### src/rtl/i2s_pkg.sv
// Shared constants and helpers for the I2S serial audio blocks.
package i2s_pkg;

    localparam int unsigned MODE_I2S = 0;
    localparam int unsigned MODE_LJ  = 1;

    // Bits needed to hold values 0..value-1, never less than one.
    function automatic int unsigned clog2(input int unsigned value);
        int unsigned result;
        result = 1;
        while ((64'd1 << result) < 64'(value)) begin
            result = result + 1;
        end
        return result;
    endfunction

endpackage

### src/rtl/i2s_bclk_gen.sv
// Bit-clock generator: divides the system clock and flags each bclk edge one cycle early.
module i2s_bclk_gen
    import i2s_pkg::*;
#(
    parameter int unsigned DivFactor = 3
) (
    input  logic clk_i,
    input  logic rst_ni,
    output logic bclk_o,
    output logic rise_o,
    output logic fall_o
);

    localparam int unsigned CntW = clog2(DivFactor + 1);
    localparam logic [CntW-1:0] CntMax = CntW'(DivFactor);
    localparam logic [CntW-1:0] CntOne = CntW'(1);

    logic [CntW-1:0] div_cnt_d, div_cnt_q;
    logic            bclk_d, bclk_q;
    logic            wrap;

    always_comb begin
        wrap      = (div_cnt_q == CntMax);
        div_cnt_d = wrap ? CntOne : div_cnt_q + CntOne;
        bclk_d    = wrap ? !bclk_q : bclk_q;
    end

    always_ff @(posedge clk_i or negedge rst_ni) begin
        if (!rst_ni) begin
            div_cnt_q <= CntOne;
            bclk_q    <= 1'b0;
        end else begin
            div_cnt_q <= div_cnt_d;
            bclk_q    <= bclk_d;
        end
    end

    // Strobes mark the sysclk edge on which bclk is about to toggle.
    assign bclk_o = bclk_q;
    assign rise_o = wrap && !bclk_q;
    assign fall_o = wrap && bclk_q;

endmodule

### src/rtl/i2s_tx_framed.sv
// Stereo I2S / left-justified transmitter with a one-pair holding buffer and underrun flag.
module i2s_tx_framed
    import i2s_pkg::*;
#(
    parameter int unsigned DIV_FACTOR = 3,
    parameter int unsigned SAMPLE_W   = 16,
    parameter int unsigned SLOT_W     = 16,
    parameter int unsigned MODE       = 0
) (
    input  logic                sysclk_i,
    input  logic                rst_ni,
    input  logic                s_valid_i,
    output logic                s_ready_o,
    input  logic [SAMPLE_W-1:0] s_left_i,
    input  logic [SAMPLE_W-1:0] s_right_i,
    output logic                bclk_o,
    output logic                wclk_o,
    output logic                dout_o,
    output logic                frame_start_o,
    output logic                underrun_o
);

    localparam int unsigned FrameW = 2 * SLOT_W;
    localparam int unsigned PosW   = clog2(FrameW);
    localparam logic [PosW-1:0] PosLast   = PosW'(FrameW - 1);
    localparam logic [PosW-1:0] PosSlot   = PosW'(SLOT_W);
    localparam logic [PosW-1:0] PosSlotM1 = PosW'(SLOT_W - 1);
    localparam logic [PosW-1:0] PosOne    = PosW'(1);

    logic                bit_fall;
    logic                unused_bclk_rise;
    logic                accept, load;
    logic [FrameW-1:0]   buf_frame, frame;
    logic [FrameW-1:0]   shift_d, shift_q;
    logic [PosW-1:0]     pos_d, pos_q;
    logic [SAMPLE_W-1:0] buf_l_d, buf_l_q, buf_r_d, buf_r_q;
    logic                full_d, full_q;
    logic                dout_d, dout_q, wclk_d, wclk_q;
    logic                frame_start_d, frame_start_q, underrun_d, underrun_q;

    i2s_bclk_gen #(
        .DivFactor(DIV_FACTOR)
    ) u_bclk_gen (
        .clk_i (sysclk_i),
        .rst_ni(rst_ni),
        .bclk_o(bclk_o),
        .rise_o(unused_bclk_rise),
        .fall_o(bit_fall)
    );

    // Each slot is MSB-aligned; unused low slot bits go out as zero.
    assign buf_frame = (FrameW'(buf_l_q) << (FrameW - SAMPLE_W))
                     | (FrameW'(buf_r_q) << (SLOT_W - SAMPLE_W));

    always_comb begin
        accept        = s_valid_i && !full_q;
        load          = bit_fall && (pos_q == PosLast);
        frame         = shift_q;
        pos_d         = pos_q;
        shift_d       = shift_q;
        dout_d        = dout_q;
        wclk_d        = wclk_q;
        full_d        = full_q;
        buf_l_d       = buf_l_q;
        buf_r_d       = buf_r_q;
        frame_start_d = 1'b0;
        underrun_d    = 1'b0;

        if (bit_fall) begin
            pos_d   = load ? '0 : pos_q + PosOne;
            frame   = load ? (full_q ? buf_frame : '0) : shift_q;
            dout_d  = frame[FrameW-1];
            shift_d = frame << 1;
            // I2S switches the word clock one bit ahead of the slot it names.
            if (MODE == MODE_I2S) begin
                wclk_d = (pos_d >= PosSlotM1) && (pos_d != PosLast);
            end else begin
                wclk_d = (pos_d >= PosSlot);
            end
        end

        if (load) begin
            frame_start_d = 1'b1;
            underrun_d    = !full_q;
            full_d        = 1'b0;
        end

        if (accept) begin
            full_d  = 1'b1;
            buf_l_d = s_left_i;
            buf_r_d = s_right_i;
        end
    end

    always_ff @(posedge sysclk_i or negedge rst_ni) begin
        if (!rst_ni) begin
            pos_q         <= PosLast;
            shift_q       <= '0;
            dout_q        <= 1'b0;
            wclk_q        <= 1'b0;
            full_q        <= 1'b0;
            buf_l_q       <= '0;
            buf_r_q       <= '0;
            frame_start_q <= 1'b0;
            underrun_q    <= 1'b0;
        end else begin
            pos_q         <= pos_d;
            shift_q       <= shift_d;
            dout_q        <= dout_d;
            wclk_q        <= wclk_d;
            full_q        <= full_d;
            buf_l_q       <= buf_l_d;
            buf_r_q       <= buf_r_d;
            frame_start_q <= frame_start_d;
            underrun_q    <= underrun_d;
        end
    end

    assign s_ready_o     = !full_q;
    assign wclk_o        = wclk_q;
    assign dout_o        = dout_q;
    assign frame_start_o = frame_start_q;
    assign underrun_o    = underrun_q;

endmodule
### config.mk
export PLATFORM = ihp-sg13g2
export DESIGN_NAME = i2s_tx_framed
export DESIGN_NICKNAME = d
export VERILOG_FILES = /design/src/rtl/i2s_pkg.sv /design/src/rtl/i2s_bclk_gen.sv /design/src/rtl/i2s_tx_framed.sv
export SDC_FILE = /design/constraint.sdc
export NUM_CORES = 1
export LEC_CHECK = 0
export ABC_AREA = 0
export CAP_MARGIN = 5
export CORE_ASPECT_RATIO = 0.5
export CORE_UTILIZATION = 35
export CTS_CLUSTER_SIZE = 5
export DETAILED_ROUTE_END_ITERATION = 10
export DONT_BUFFER_PORTS = 1
export PLACE_DENSITY_LB_ADDON = 0.05
export SLEW_MARGIN = 40
export SYNTH_ARGS = -nofsm -noshare
export SYNTH_HDL_FRONTEND = slang
export SYNTH_SLANG_ARGS = --single-unit
### constraint.sdc
create_clock -name sysclk_i -period 1.4 [get_ports sysclk_i]
set_input_delay 0.07 -clock sysclk_i [delete_from_list [all_inputs] [get_ports sysclk_i]]
set_output_delay 0.07 -clock sysclk_i [all_outputs]
set_load 0.005 [all_outputs]
Word level (Yosys, flattened, before mapping)
Cells that the tools add are included.

word-level totals
  output and inout port bits = 6
  flip-flop bits (word level) = 76

cells by class
  muxes and demuxes = 8
  equal/unequal tests = 3
  magnitude comparators = 1
  reductions and logical operators = 7
  bitwise operators = 1
  add/subtract/negate cells = 2

operator list
  operator                                              number
  2-to-1 mux 32 bit                                     2
  OR 32 x 16 -> 32 bit                                  1
  adder 5 x 1 -> 5 bit (second input constant)          1
  equality test 5 bit (second input constant)           1
  >= comparator 5 x 4 -> 1 bit (second input constant)  1
  2-to-1 mux 5 bit                                      1
  inequality test 5 bit (second input constant)         1
  logical AND 1 bit                                     4
  2-to-1 mux 1 bit                                      4
  adder 2 x 1 -> 2 bit (second input constant)          1
  equality test 2 bit (second input constant)           1
  zero test 1 bit                                       2
  2-to-1 mux 2 bit                                      1
  nonzero test 2 bit                                    1

Depth between registers and ports, before layout
Gate-level depths: netlist (run 1).

  depth after elaboration = 6
  depth in mapped cells = 6
  gate-level depth less buffers = 4

Modules after synthesis
From an unflattened synthesis (run 1), not the netlist that was laid out.

second synthesis, totals
  cells, all modules = 328
  area total of the unflattened synthesis = 6533.6 µm²

by module, submodules not included
  module         times used  cells each  seq. area each (µm²)  area an instance (µm²)
  i2s_tx_framed  1           318         3576.2                6315.9
  i2s_bclk_gen   1           10          147.0                 217.7

Worst setup path before layout (run 1)
No wires, ideal clock.

  kind = register -> register
  start point = register pos_q[1]
  end point = register shift_q[1]
  data required time = 1.272 ns
  cell stages (with the launch flop) = 7
  arrival time = 0.760 ns
  buffers on the path = 2
  setup time = 0.128 ns
  clock period less this slack = 0.888 ns
  setup slack = 0.512 ns
  path through = dfrbpq_1 nor3_2 and2_1 buf_2 buf_8 nand4_1 o21ai_1

on the way
  longest elaborated chain between the ends = 3

ends and longest elaborated chain
  what                    RTL line              RTL
  start, declared         i2s_tx_framed.sv:35   logic [PosW-1:0] pos_d, pos_q;
  start signal, assigned  i2s_tx_framed.sv:97   pos_q <= PosLast;
  start signal, assigned  i2s_tx_framed.sv:107  pos_q <= pos_d;
  equality test 5 bit     i2s_tx_framed.sv:57   load = bit_fall && (pos_q == PosLast);
  logical AND 1 bit       i2s_tx_framed.sv:57
  2-to-1 mux 32 bit       i2s_tx_framed.sv:71   frame = load ? (full_q ? buf_frame : '0) : shift_q;
  end signal, assigned    i2s_tx_framed.sv:108  shift_q <= shift_d;
  end, declared           i2s_tx_framed.sv:34   logic [FrameW-1:0] shift_d, shift_q;

Every way passes these cells.
A chain may end at the register's enable or synchronous reset.

Final worst setup path (run 1)
  start point = register pos_q[0]
  end point = register shift_q[9]

Same word-level chain as after synthesis.

==> results of run 1 <==
[registers in the layout (all words and copies together), names as in the netlist]
signal / count
buf_r_q: 16
frame_start_o: 1
dout_o: 1
underrun_o: 1
pos_q: 5
shift_q: 31
u_bclk_gen.bclk_o: 1
u_bclk_gen.div_cnt_q: 2
buf_l_q: 16
wclk_o: 1
full_q: 1
[power groups by stage]
stage          combinational [mW]  sequential, mW  clock (mW)
4_1_cts                     0.177            3.24        2.48
3_5_place_dp                0.117            3.26           0
5_1_grt                     0.232            3.26        2.57
3_3_place_gp                0.115            3.26           0
2_1_floorplan               0.106            3.23           0
6_report                    0.208            3.24        2.43
[critical path: stages (launching register included)]
cell,delay (ps)
dfrbpq_1,230
nor2_1,110
and2_1,180
buf_8,120
buf_1,160
nand4_1,160
nand3_1,70
[layout by cell type (no fill, tap or decap), types with 3 or more instances in the layout]
cell type | Yosys | final
dfrbpq_1 | 76 | 76
buf_16 | 0 | 17
nand3_1 | 62 | 62
mux2_1 | 32 | 32
xnor2_1 | 3 | 3
xor2_1 | 4 | 4
buf_2 | 12 | 3
o21ai_1 | 3 | 3
nand4_1 | 32 | 32
inv_1 | 2 | 6
nand2_1 | 33 | 33
buf_1 | 6 | 34
nor2_1 | 4 | 4
dlygate4sd3_1 | 0 | 33
[layer usage]
| metal | global-route usage | vias up | part of all wire |
|---|---|---|---|
| Metal1 | - | 1228 | - |
| Metal2 | 0.121 | 1065 | 0.52 |
| Metal3 | 0.0899 | 12 | 0.47 |
| Metal4 | 0 | 2 | 0.0043 |
| Metal5 | 0 | - | 0.00049 |
[per-stage QoR]
stage,instances,area [um^2],util
2_1_floorplan,290,6110,-
3_3_place_gp,303,6090,0.360
3_5_place_dp,303,6090,0.360
4_1_cts,357,7400,0.438
5_1_grt,358,7440,0.441
6_report,358,7440,0.441
[layout make-up]
| class | count | area share |
|---|---|---|
| inverter | 2 | 0.00146 |
| timing repair buffer | 73 | 0.120 |
| clock inverter | 4 | 0.00292 |
| sequential | 76 | 0.500 |
| multi-input combinational | 186 | 0.274 |
| clock buffer | 17 | 0.101 |
[how the worst max path moves through the flow]
| stage | startpoint | end | slack (ps) | cells after the start |
|---|---|---|---|---|
| global route | u_bclk_gen.div_cnt_q[1] | shift_q[6] | 130 | 6 |
| global placement | u_bclk_gen.div_cnt_q[1] | shift_q[30] | 270 | 6 |
| detailed placement | u_bclk_gen.div_cnt_q[1] | shift_q[7] | 260 | 6 |
| CTS | pos_q[0] | shift_q[9] | 230 | 6 |
| floorplan | pos_q[1] | shift_q[1] | 510 | 6 |
| finish | pos_q[0] | shift_q[9] | 230 | 6 |
[logic make-up (layout without fill, tap and decap cells)]
logic type             count (synthesis)  after routing
buffers and inverters                 28             96
flip-flops                            76             76
multiplexers                          32             32
AND/OR/NAND/NOR                      143            143
AO/OA/AOI/OAI                          4              4
XOR/XNOR                               7              7
==> out/qor.txt, run 1 <==
root buffer cell: buf_8
die area: 28500 um^2
clock latency on the worst-skew pair: 290 ps
CTS max path bufs: 2
drt first pass iters: 4
synth top area cells: dfrbpq_1 61%, mux2_1 9.5%, nand3_1 9.2%
Hold WC Path Type: input pin to async pin
tap cells: 0
Metal2 wire length: 5.40 mm
Avg Cell Area, Syn: 21.1 um^2
total net switching power: 0.857 mW
crit path time final: 1170 ps
RD Place Congestion: 0.459
flop2flop setup slack: 230 ps
Least-Margin Pin Slew: 225 ps
Register Area: 3720 um^2
Vias: 2307
largest net degree at the start of global routing: 77
flops & latches, synth: 76
post-synthesis sequential area ratio: 0.609
Metal4 routed WL: 44 um
post-route ant nets: 0
routed vias/inst: 6.44
failing checks: max-fanout violations
drt drc: 0
Area Overhead vs Synth: 21.9%
CTS tree: built
FMAX: 0.855 GHz
clock sink count: 76
Post-CTS Setup Inserts: 0
CP Class: flip-flop to flip-flop
worst-path fanout max: 8
row cnt: 24
Max Clock Skew: 2.37 ps
initial drt markers: 113
cell with the most instances after synthesis: dfrbpq_1
dpl ws: 256 ps
critical path data required time: 1570 ps
final setup fails: 0
Resized Gates After CTS: 0
Net Sw Frac: 0.146
die height: 128 um
max-fanout violation count: 2
endpoints failing hold: 0
fillcell total: 963
vias in the first global route: 2530
hold bufs inserted after CTS: 33
Die X: 222 um
drt wl/cell: 28.8 um
Synth Instances: 290
Multi-input gate area: 2040 um^2
Cell Pwr Density: 789 nW/um^2
Leak: 650 nW
initial antenna violation count: 0
Pwr Total: 5.88 mW
post-DP HPWL: 6.99 mm
Final period util: 0.835
mux contribution to synthesized area: 0.0950
largest family of logic cells by synthesized area: simple AND/OR/NAND/NOR gates
Metal3 WL: 4.86 mm
I/O Buffers: 0
core region area: 16900 um^2
Max Transition Viols Final: 0
Flop pwr share: 0.551
IO Count: 41
Cell Area, Synth: 6110 um^2
cell-internal power: 5.02 mW
outcome: finished with violations
post-synthesis compound-gate area fraction: 0.00594
global-route wire length before repair: 16.0 mm
RSZ-0062 raised after global routing: false
CP startpoint kind: flip-flop
Netlist cell types: 24
CP endpoint kind: flip-flop
critical path arrival: 1340 ps
Max VDD drop: 14300 uV
Comb power frac: 0.035
Max-Cap Viols: 0
H-tree Lvls: 4
Crit Reg-Reg Endpoint: shift_q[9]
antenna cells: 0
Initial Util: 0.362
total gr overflow: 0
clock power share: 0.413
share of cells above drive strength 1: 0.0782
WHS: 41.9 ps
WL final: 10.3 mm
Nets: 391
leading area contributor after synthesis: dfrbpq_1
Sum Neg Setup Slack: 0 ps
list of most frequent post-synthesis cells: 76 x dfrbpq_1, 62 x nand3_1, 33 x nand2_1
CTS Buf Count: 17
simple-gate share of the synthesized area: 0.217
share of the synthesized area in the top cell type: 0.609
R2R depth: 6
post-synthesis xor/xnor area fraction: 0.0166
worst r2r src: pos_q[0]
clock slew at reported path FFs: 30 ps
GR Util All Layers: 0.0518
Rel. slew slack: 0.910
main flop type after synthesis: dfrbpq_1
PnR worst setup slack: 231 ps
Syn Nets: 325
Yosys Warn Count: 1
No activity file was read; power rests on OpenSTA's default activity.
==> run 2: changes to the inputs <==
- ABC_AREA: 0 -> 1
- clock period: 1.4 -> 1.1 ns (I/O delays scaled with it)
==> run 2 against run 1 <==
Compared with the run above: the flow finishes with violations (negative hold slack, max-fanout violations); design area grew 0.27%; core utilization grew 0.69 points; area after synthesis shrank 2.6%; via count shrank 5.8%; maximum frequency grew 20%; clock skew grew 1.8 ps; global-route usage shrank 0.21 points; non-clock buffer count shrank 1; worst hold slack lost 170 ps.
==> out/qor.txt, run 2 <==
hold bufs inserted after CTS: 33 (unchanged)
dpl ws: 27.0 ps (was 256 ps)
Area Overhead vs Synth: 25.4% (was 21.9%)
drt wl/cell: 26.6 um (was 28.8 um)
routed vias/inst: 6.06 (was 6.44)
core region area: 16700 um^2 (was 16900 um^2)
cell with the most instances after synthesis: dfrbpq_1 (unchanged)
Largest Register: shift_q (unchanged)
leading area contributor after synthesis: dfrbpq_1 (unchanged)
Crit-path slowest cell: buf_1 (was dfrbpq_1)
endpoints failing hold: 76 (was 0)
Least-Margin Pin Slew: 265 ps (was 225 ps)
cell-internal power: 6.73 mW (was 5.02 mW)
CP startpoint kind: flip-flop (unchanged)
Multi-input gate area: 1940 um^2 (was 2040 um^2)
Top Registers: shift_q: 31 flops, buf_l_q: 16 flops, buf_r_q: 16 flops (unchanged)
row cnt: 24 (unchanged)
main flop type after synthesis: dfrbpq_1 (unchanged)
I/O Buffers: 0 (unchanged)
die height: 127 um (was 128 um)
Synth Instances: 288 (was 290)
Max VDD drop: 10500 uV (was 14300 uV)
share of cells above drive strength 1: 0.142 (was 0.0782)
WL final: 9.57 mm (was 10.3 mm)
total gr overflow: 0 (unchanged)
Die X: 219 um (was 222 um)
FMAX: 1.02 GHz (was 0.855 GHz)
CP endpoint kind: flip-flop (unchanged)
IO Count: 41 (unchanged)
WP buf/inv: 2 (unchanged)
root buffer cell: buf_8 (unchanged)
CTS max path bufs: 2 (unchanged)
CTS tree: built (unchanged)
Initial Util: 0.357 (was 0.362)
die area: 27900 um^2 (was 28500 um^2)
RSZ-0062 raised after global routing: true (was false)
Syn Nets: 323 (was 325)
commonest cells after routing, fill and taps aside: 72 x dfrbpq_1, 62 x a21oi_1, 34 x nor2_1, 34 x nand3_1, 33 x dlygate4sd3_1 (was 76 x dfrbpq_1, 62 x nand3_1, 34 x buf_1)
antenna cells: 0 (unchanged)
clock sink count: 76 (unchanged)
failing checks: negative hold slack, max-fanout violations (was max-fanout violations)
Final period util: 0.888 (was 0.835)
CTS Buf Count: 17 (unchanged)
share of the synthesized area in the top cell type: 0.626 (was 0.609)
max-fanout violation count: 1 (was 2)
Cell Area, Synth: 5950 um^2 (was 6110 um^2)
commonest non-fill, non-tap cell in the layout: dfrbpq_1 (unchanged)
outcome: finished with violations (unchanged)
critical path data required time: 1270 ps (was 1570 ps)
initial drt markers: 82 (was 113)
Flop pwr share: 0.562 (was 0.551)
Net Sw Frac: 0.144 (was 0.146)
PnR worst setup slack: 123 ps (was 231 ps)
H-tree Lvls: 4 (unchanged)
global-route wire length before repair: 15.5 mm (was 16.0 mm)
max reg flops: 31 (unchanged)
GR Util All Layers: 0.0497 (was 0.0518)
Yosys Warn Count: 1 (unchanged)
clock power share: 0.392 (was 0.413)
RD Place Congestion: 0.459 (about the same)
drt first pass iters: 4 (unchanged)
post-route ant nets: 0 (unchanged)
critical path arrival: 1150 ps (was 1340 ps)
Sum Neg Setup Slack: 0 ps (unchanged)
Comb power frac: 0.046 (was 0.035)
Rel. slew slack: 0.894 (was 0.910)
initial antenna violation count: 0 (unchanged)
WHS: -131 ps (was 41.9 ps)
Pwr Total: 7.87 mW (was 5.88 mW)
Nets: 392 (was 391)
critical-path cell list: inv_1, nand2_2, buf_1, mux2_1 (was nor2_1, and2_1, buf_8, buf_1, nand4_1, nand3_1)
crit path time final: 977 ps (was 1170 ps)
Vias: 2174 (was 2307)
DR top layer: Metal5 (unchanged)
list of most frequent post-synthesis cells: 76 x dfrbpq_1, 63 x a21oi_1, 35 x nor2_1 (was 76 x dfrbpq_1, 62 x nand3_1, 33 x nand2_1)
Metal3 WL: 4.64 mm (was 4.86 mm)
vias in the first global route: 2460 (was 2530)
tap cells: 0 (unchanged)
Metal2 wire length: 4.84 mm (was 5.40 mm)
flops & latches, synth: 76 (unchanged)
Leak: 637 nW (was 650 nW)
Hold WC Path Type: input pin to async pin (unchanged)
Crit path max-delay family: buffers and inverters (was simple AND/OR/NAND/NOR gates)
post-DP HPWL: 6.64 mm (was 6.99 mm)
worst-path fanout max: 8 (unchanged)
post-synthesis sequential area ratio: 0.626 (was 0.609)
total net switching power: 1.14 mW (was 0.857 mW)
Max-Cap Viols: 0 (unchanged)
Max Transition Viols Final: 0 (unchanged)
final setup fails: 0 (unchanged)
drt drc: 0 (unchanged)
Max Clock Skew: 4.14 ps (was 2.37 ps)
largest net degree at the start of global routing: 77 (unchanged)
clock latency on the worst-skew pair: 290 ps (about the same)
synth top area cells: dfrbpq_1 63%, mux2_1 9.8%, a21oi_1 9.6% (was dfrbpq_1 61%, mux2_1 9.5%, nand3_1 9.2%)
CP Class: flip-flop to flip-flop (unchanged)
Worst path max stage delay: 260 ps (was 230 ps)
Cell Pwr Density: 1050 nW/um^2 (was 789 nW/um^2)
Metal4 routed WL: 72 um (was 44 um)
Avg Cell Area, Syn: 20.7 um^2 (was 21.1 um^2)
clock slew at reported path FFs: 30 ps (about the same)
Register Area: 3730 um^2 (was 3720 um^2)
fillcell total: 959 (was 963)
Netlist cell types: 19 (was 24)
-- run 2: cell types whose count changed after synthesis, moves of 5 or more --
cell	before	now
nor2_1	4	35
inv_1	2	7
buf_2	12	4
a21oi_1	1	63
nand2_1	33	2
nand3_1	62	34
nand4_1	32	0
-- run 2: path summary, 6_finish.rpt --
kind	from	to	slack, ps	depth (start not counted)
setup / recovery	full_q	buf_l_q[8]	120	4
hold / removal	rst_ni	buf_l_q[9]	-130	0
setup reg to reg	full_q	buf_l_q[8]	120	4
hold reg to reg	u_bclk_gen.div_cnt_q[1]	u_bclk_gen.div_cnt_q[0]	270	1
max in group asynchronous	rst_ni	buf_r_q[15]	1170	0
min in group sysclk_i	s_right_i[13]	buf_r_q[13]	250	2
-- run 2: final cells by class --
class / instances / area share
Sequential cell: 76 / 0.500
Multi-Input combinational cell: 183 / 0.260
Timing Repair Buffer: 72 / 0.132
Clock buffer: 17 / 0.100
Inverter: 7 / 0.00510
Clock inverter: 4 / 0.00292
-- run 2: metrics by stage --
step                       util  instances  cell area (um^2)
after floorplan               -        288              5950
final                     0.448        359              7460
after CTS                 0.440        357              7350
after global placement    0.362        303              6040
after global routing      0.448        359              7460
after detailed placement  0.362        303              6040
-- run 2: cells by family after synthesis --
group	after synthesis	synth area share
mux	32	0.0976
xor+xnor	6	0.0146
simple gates	78	0.110
buf+inv	29	0.0503
compound gates	67	0.102
flops	76	0.626
-- run 2: power by group through the flow --
| stage | registers (mW) | logic, mW | clock network [mW] |
|---|---|---|---|
| 5_1_grt | 4.46 | 0.390 | 3.25 |
| 3_5_place_dp | 4.46 | 0.287 | 0 |
| 2_1_floorplan | 4.39 | 0.260 | 0 |
| 4_1_cts | 4.43 | 0.363 | 3.15 |
| 6_report | 4.42 | 0.359 | 3.08 |
| 3_3_place_gp | 4.46 | 0.288 | 0 |
-- run 2: routing by layer --
metal   up-vias  GRT usage
Metal1     1192          -
Metal2      971      0.113
Metal3        9     0.0884
Metal4        2          0
Metal5        -          0
-- run 2: timing repair --
item,in CTS,in global routing
gates resized for setup,0,25
endpoints found under the hold margin,109,76
setup buffers,0,2
endpoints found under the setup margin,0,32
==> run 3: changes to the inputs <==
- CTS_BUF_LIST: unset -> sg13g2_buf_4 sg13g2_buf_8 sg13g2_buf_16
- CTS_CLUSTER_DIAMETER: unset -> 40
- PLACE_DENSITY: unset -> 0.5
- PLACE_DENSITY_LB_ADDON: 0.05 -> unset
==> run 3 against run 2 <==
Compared with the run above: the flow still finishes with violations (negative hold slack, max-fanout violations); clock power is essentially flat; critical path type unchanged; via count grew 4.0%; worst hold slack lost 4.0 ps; combinational power grew 11%; design area grew 1.0%; highest routed layer is now Metal4.
==> out/qor.txt, run 3 (synthesis results as in run 2) <==
outcome: finished with violations (unchanged)
Max Clock Skew: 3.97 ps (was 4.14 ps)
IO Count: 41 (unchanged)
WL final: 9.69 mm (was 9.57 mm)
Vias: 2262 (was 2174)
Initial Util: 0.357 (unchanged)
row cnt: 24 (unchanged)
Top Registers: shift_q: 31 flops, buf_l_q: 16 flops, buf_r_q: 16 flops (unchanged)
Max Transition Viols Final: 0 (unchanged)
crit path time final: 1050 ps (was 977 ps)
CTS max path bufs: 2 (unchanged)
largest net degree at the start of global routing: 77 (unchanged)
Cell Pwr Density: 1050 nW/um^2 (about the same)
CP endpoint kind: flip-flop (unchanged)
clock power share: 0.390 (was 0.392)
Crit Reg-Reg Endpoint: shift_q[2] (was buf_l_q[8])
DR top layer: Metal4 (was Metal5)
Metal2 wire length: 5.01 mm (was 4.84 mm)
worst-path fanout max: 8 (unchanged)
antenna cells: 0 (unchanged)
failing checks: negative hold slack, max-fanout violations (unchanged)
clock sink count: 76 (unchanged)
FMAX: 0.950 GHz (was 1.02 GHz)
RD Place Congestion: 0.472 (was 0.459)
CP startpoint kind: flip-flop (unchanged)
worst r2r src: u_bclk_gen.div_cnt_q[0] (was full_q)
post-DP HPWL: 6.80 mm (was 6.64 mm)
Final period util: 0.956 (was 0.888)
CTS tree: built (unchanged)
die height: 127 um (unchanged)
drt wl/cell: 26.5 um (was 26.6 um)
Design Area, Final: 7540 um^2 (was 7460 um^2)
max reg flops: 31 (unchanged)
drt drc: 0 (unchanged)
Net Sw Frac: 0.144 (about the same)
Hold WC Path Type: input pin to async pin (unchanged)
Max VDD drop: 12400 uV (was 10500 uV)
Comb power frac: 0.050 (was 0.046)
final setup fails: 0 (unchanged)
flop2flop setup slack: 50 ps (was 120 ps)
tap cells: 0 (unchanged)
H-tree Lvls: 4 (unchanged)
CP Capture Point: shift_q[2] (was buf_l_q[8])
RSZ-0062 raised after global routing: true (unchanged)
CP Class: flip-flop to flip-flop (unchanged)
initial drt markers: 76 (was 82)
critical path data required time: 1260 ps (was 1270 ps)
placement-stage cell area: 6060 um^2 (was 6040 um^2)
global-route wire length before repair: 15.5 mm (about the same)
vias in the first global route: 2530 (was 2460)
GR Util All Layers: 0.0493 (was 0.0497)
routed vias/inst: 6.18 (was 6.06)
placed instance count: 304 (was 303)
max-fanout violation count: 1 (unchanged)
Least-Margin Pin Slew: 230 ps (was 265 ps)
share of cells above drive strength 1: 0.134 (was 0.142)
WHS: -135 ps (was -131 ps)
cell-internal power: 6.76 mW (was 6.73 mW)
Flop pwr share: 0.559 (was 0.562)
critical path arrival: 1210 ps (was 1150 ps)
total net switching power: 1.14 mW (about the same)
post-route ant nets: 0 (unchanged)
Metal3 WL: 4.63 mm (was 4.64 mm)
root buffer cell: buf_8 (unchanged)
commonest cells after routing, fill and taps aside: 70 x dfrbpq_1, 63 x a21oi_1, 35 x dlygate4sd3_1 (was 72 x dfrbpq_1, 62 x a21oi_1, 34 x nor2_1, 34 x nand3_1, 33 x dlygate4sd3_1)
drt first pass iters: 4 (unchanged)
Max-Cap Viols: 0 (unchanged)
Rel. slew slack: 0.908 (was 0.894)
Non-Filler Instances: 366 (was 359)
I/O Buffers: 0 (unchanged)
Largest Register: shift_q (unchanged)
hold bufs inserted after CTS: 35 (was 33)
Critical Path Start: u_bclk_gen.div_cnt_q[0] (was full_q)
endpoints failing hold: 76 (unchanged)
Metal4 routed WL: 42 um (was 72 um)
Leak: 634 nW (was 637 nW)
commonest non-fill, non-tap cell in the layout: dfrbpq_1 (unchanged)
Area Overhead vs Synth: 26.7% (was 25.4%)
initial antenna violation count: 0 (unchanged)
clock slew at reported path FFs: 30 ps (about the same)
core region area: 16700 um^2 (unchanged)
CTS Buf Count: 17 (unchanged)
die area: 27900 um^2 (unchanged)
Die X: 219 um (unchanged)
R2R depth: 8 (was 4)
clock latency on the worst-skew pair: 290 ps (about the same)
Nets: 399 (was 392)
total gr overflow: 0 (unchanged)
[run 3: through the flow]
stage	TNS [ps]	setup slack [ps]	util	total power [mW]	hold WS (ps)
final	0	47.9	0.452	7.91	-135
after detailed placement	0	30.7	0.363	4.75	182
after floorplan	0	222	-	4.65	152
after global placement	0	48.0	0.363	4.75	185
after global routing	-468	-53.4	0.452	8.14	-145
after CTS	0	15.1	0.444	7.97	-130
[run 3: layer usage]
layer	track usage	vias to the layer above
Metal1	-	1207
Metal2	0.115	1045
Metal3	0.0853	10
Metal4	0	0
Metal5	0	-
[run 3: what timing repair did]
| item | 4_1_cts | 5_1_grt |
|---|---|---|
| setup buffers | 0 | 6 |
| hold endpoints to repair | 109 | 76 |
| setup endpoints to repair | 0 | 27 |
| gates resized for setup | 0 | 21 |
[run 3: worst min path at each step]
| stage | from | end | slack (ps) | depth (start not counted) |
|---|---|---|---|---|
| CTS | rst_ni | buf_l_q[10] | -130 | 0 |
| floorplan | rst_ni | buf_l_q[0] | 150 | 0 |
| global route | rst_ni | shift_q[28] | -140 | 0 |
| detailed placement | rst_ni | buf_l_q[10] | 180 | 0 |
| finish | rst_ni | buf_l_q[10] | -140 | 0 |
| global placement | rst_ni | buf_l_q[10] | 180 | 0 |
[run 3: power groups by stage]
stage	Combinational [mW]	Clock, mW	Sequential (mW)
after global placement	0.290	0	4.46
after CTS	0.398	3.15	4.43
after detailed placement	0.291	0	4.46
final	0.398	3.09	4.42
after global routing	0.429	3.25	4.46
after floorplan	0.260	0	4.39
[run 3: worst max-delay path, stage by stage (launching register included)]
cell	delay (ps)
dfrbpq_2	180
inv_1	40
nand2_2	50
nor2b_2	80
nor2b_2	170
buf_8	120
buf_8	80
nand3_1	90
a21oi_1	100
[run 3: area by class of cell]
cell class	count	area, um^2
clock buffers	17	749
clock inverters	4	21.8
fillers	955	9140
inverters	7	38.1
multi-input cells	183	1930
flip-flops and latches	76	3730
repair buffers	79	1070
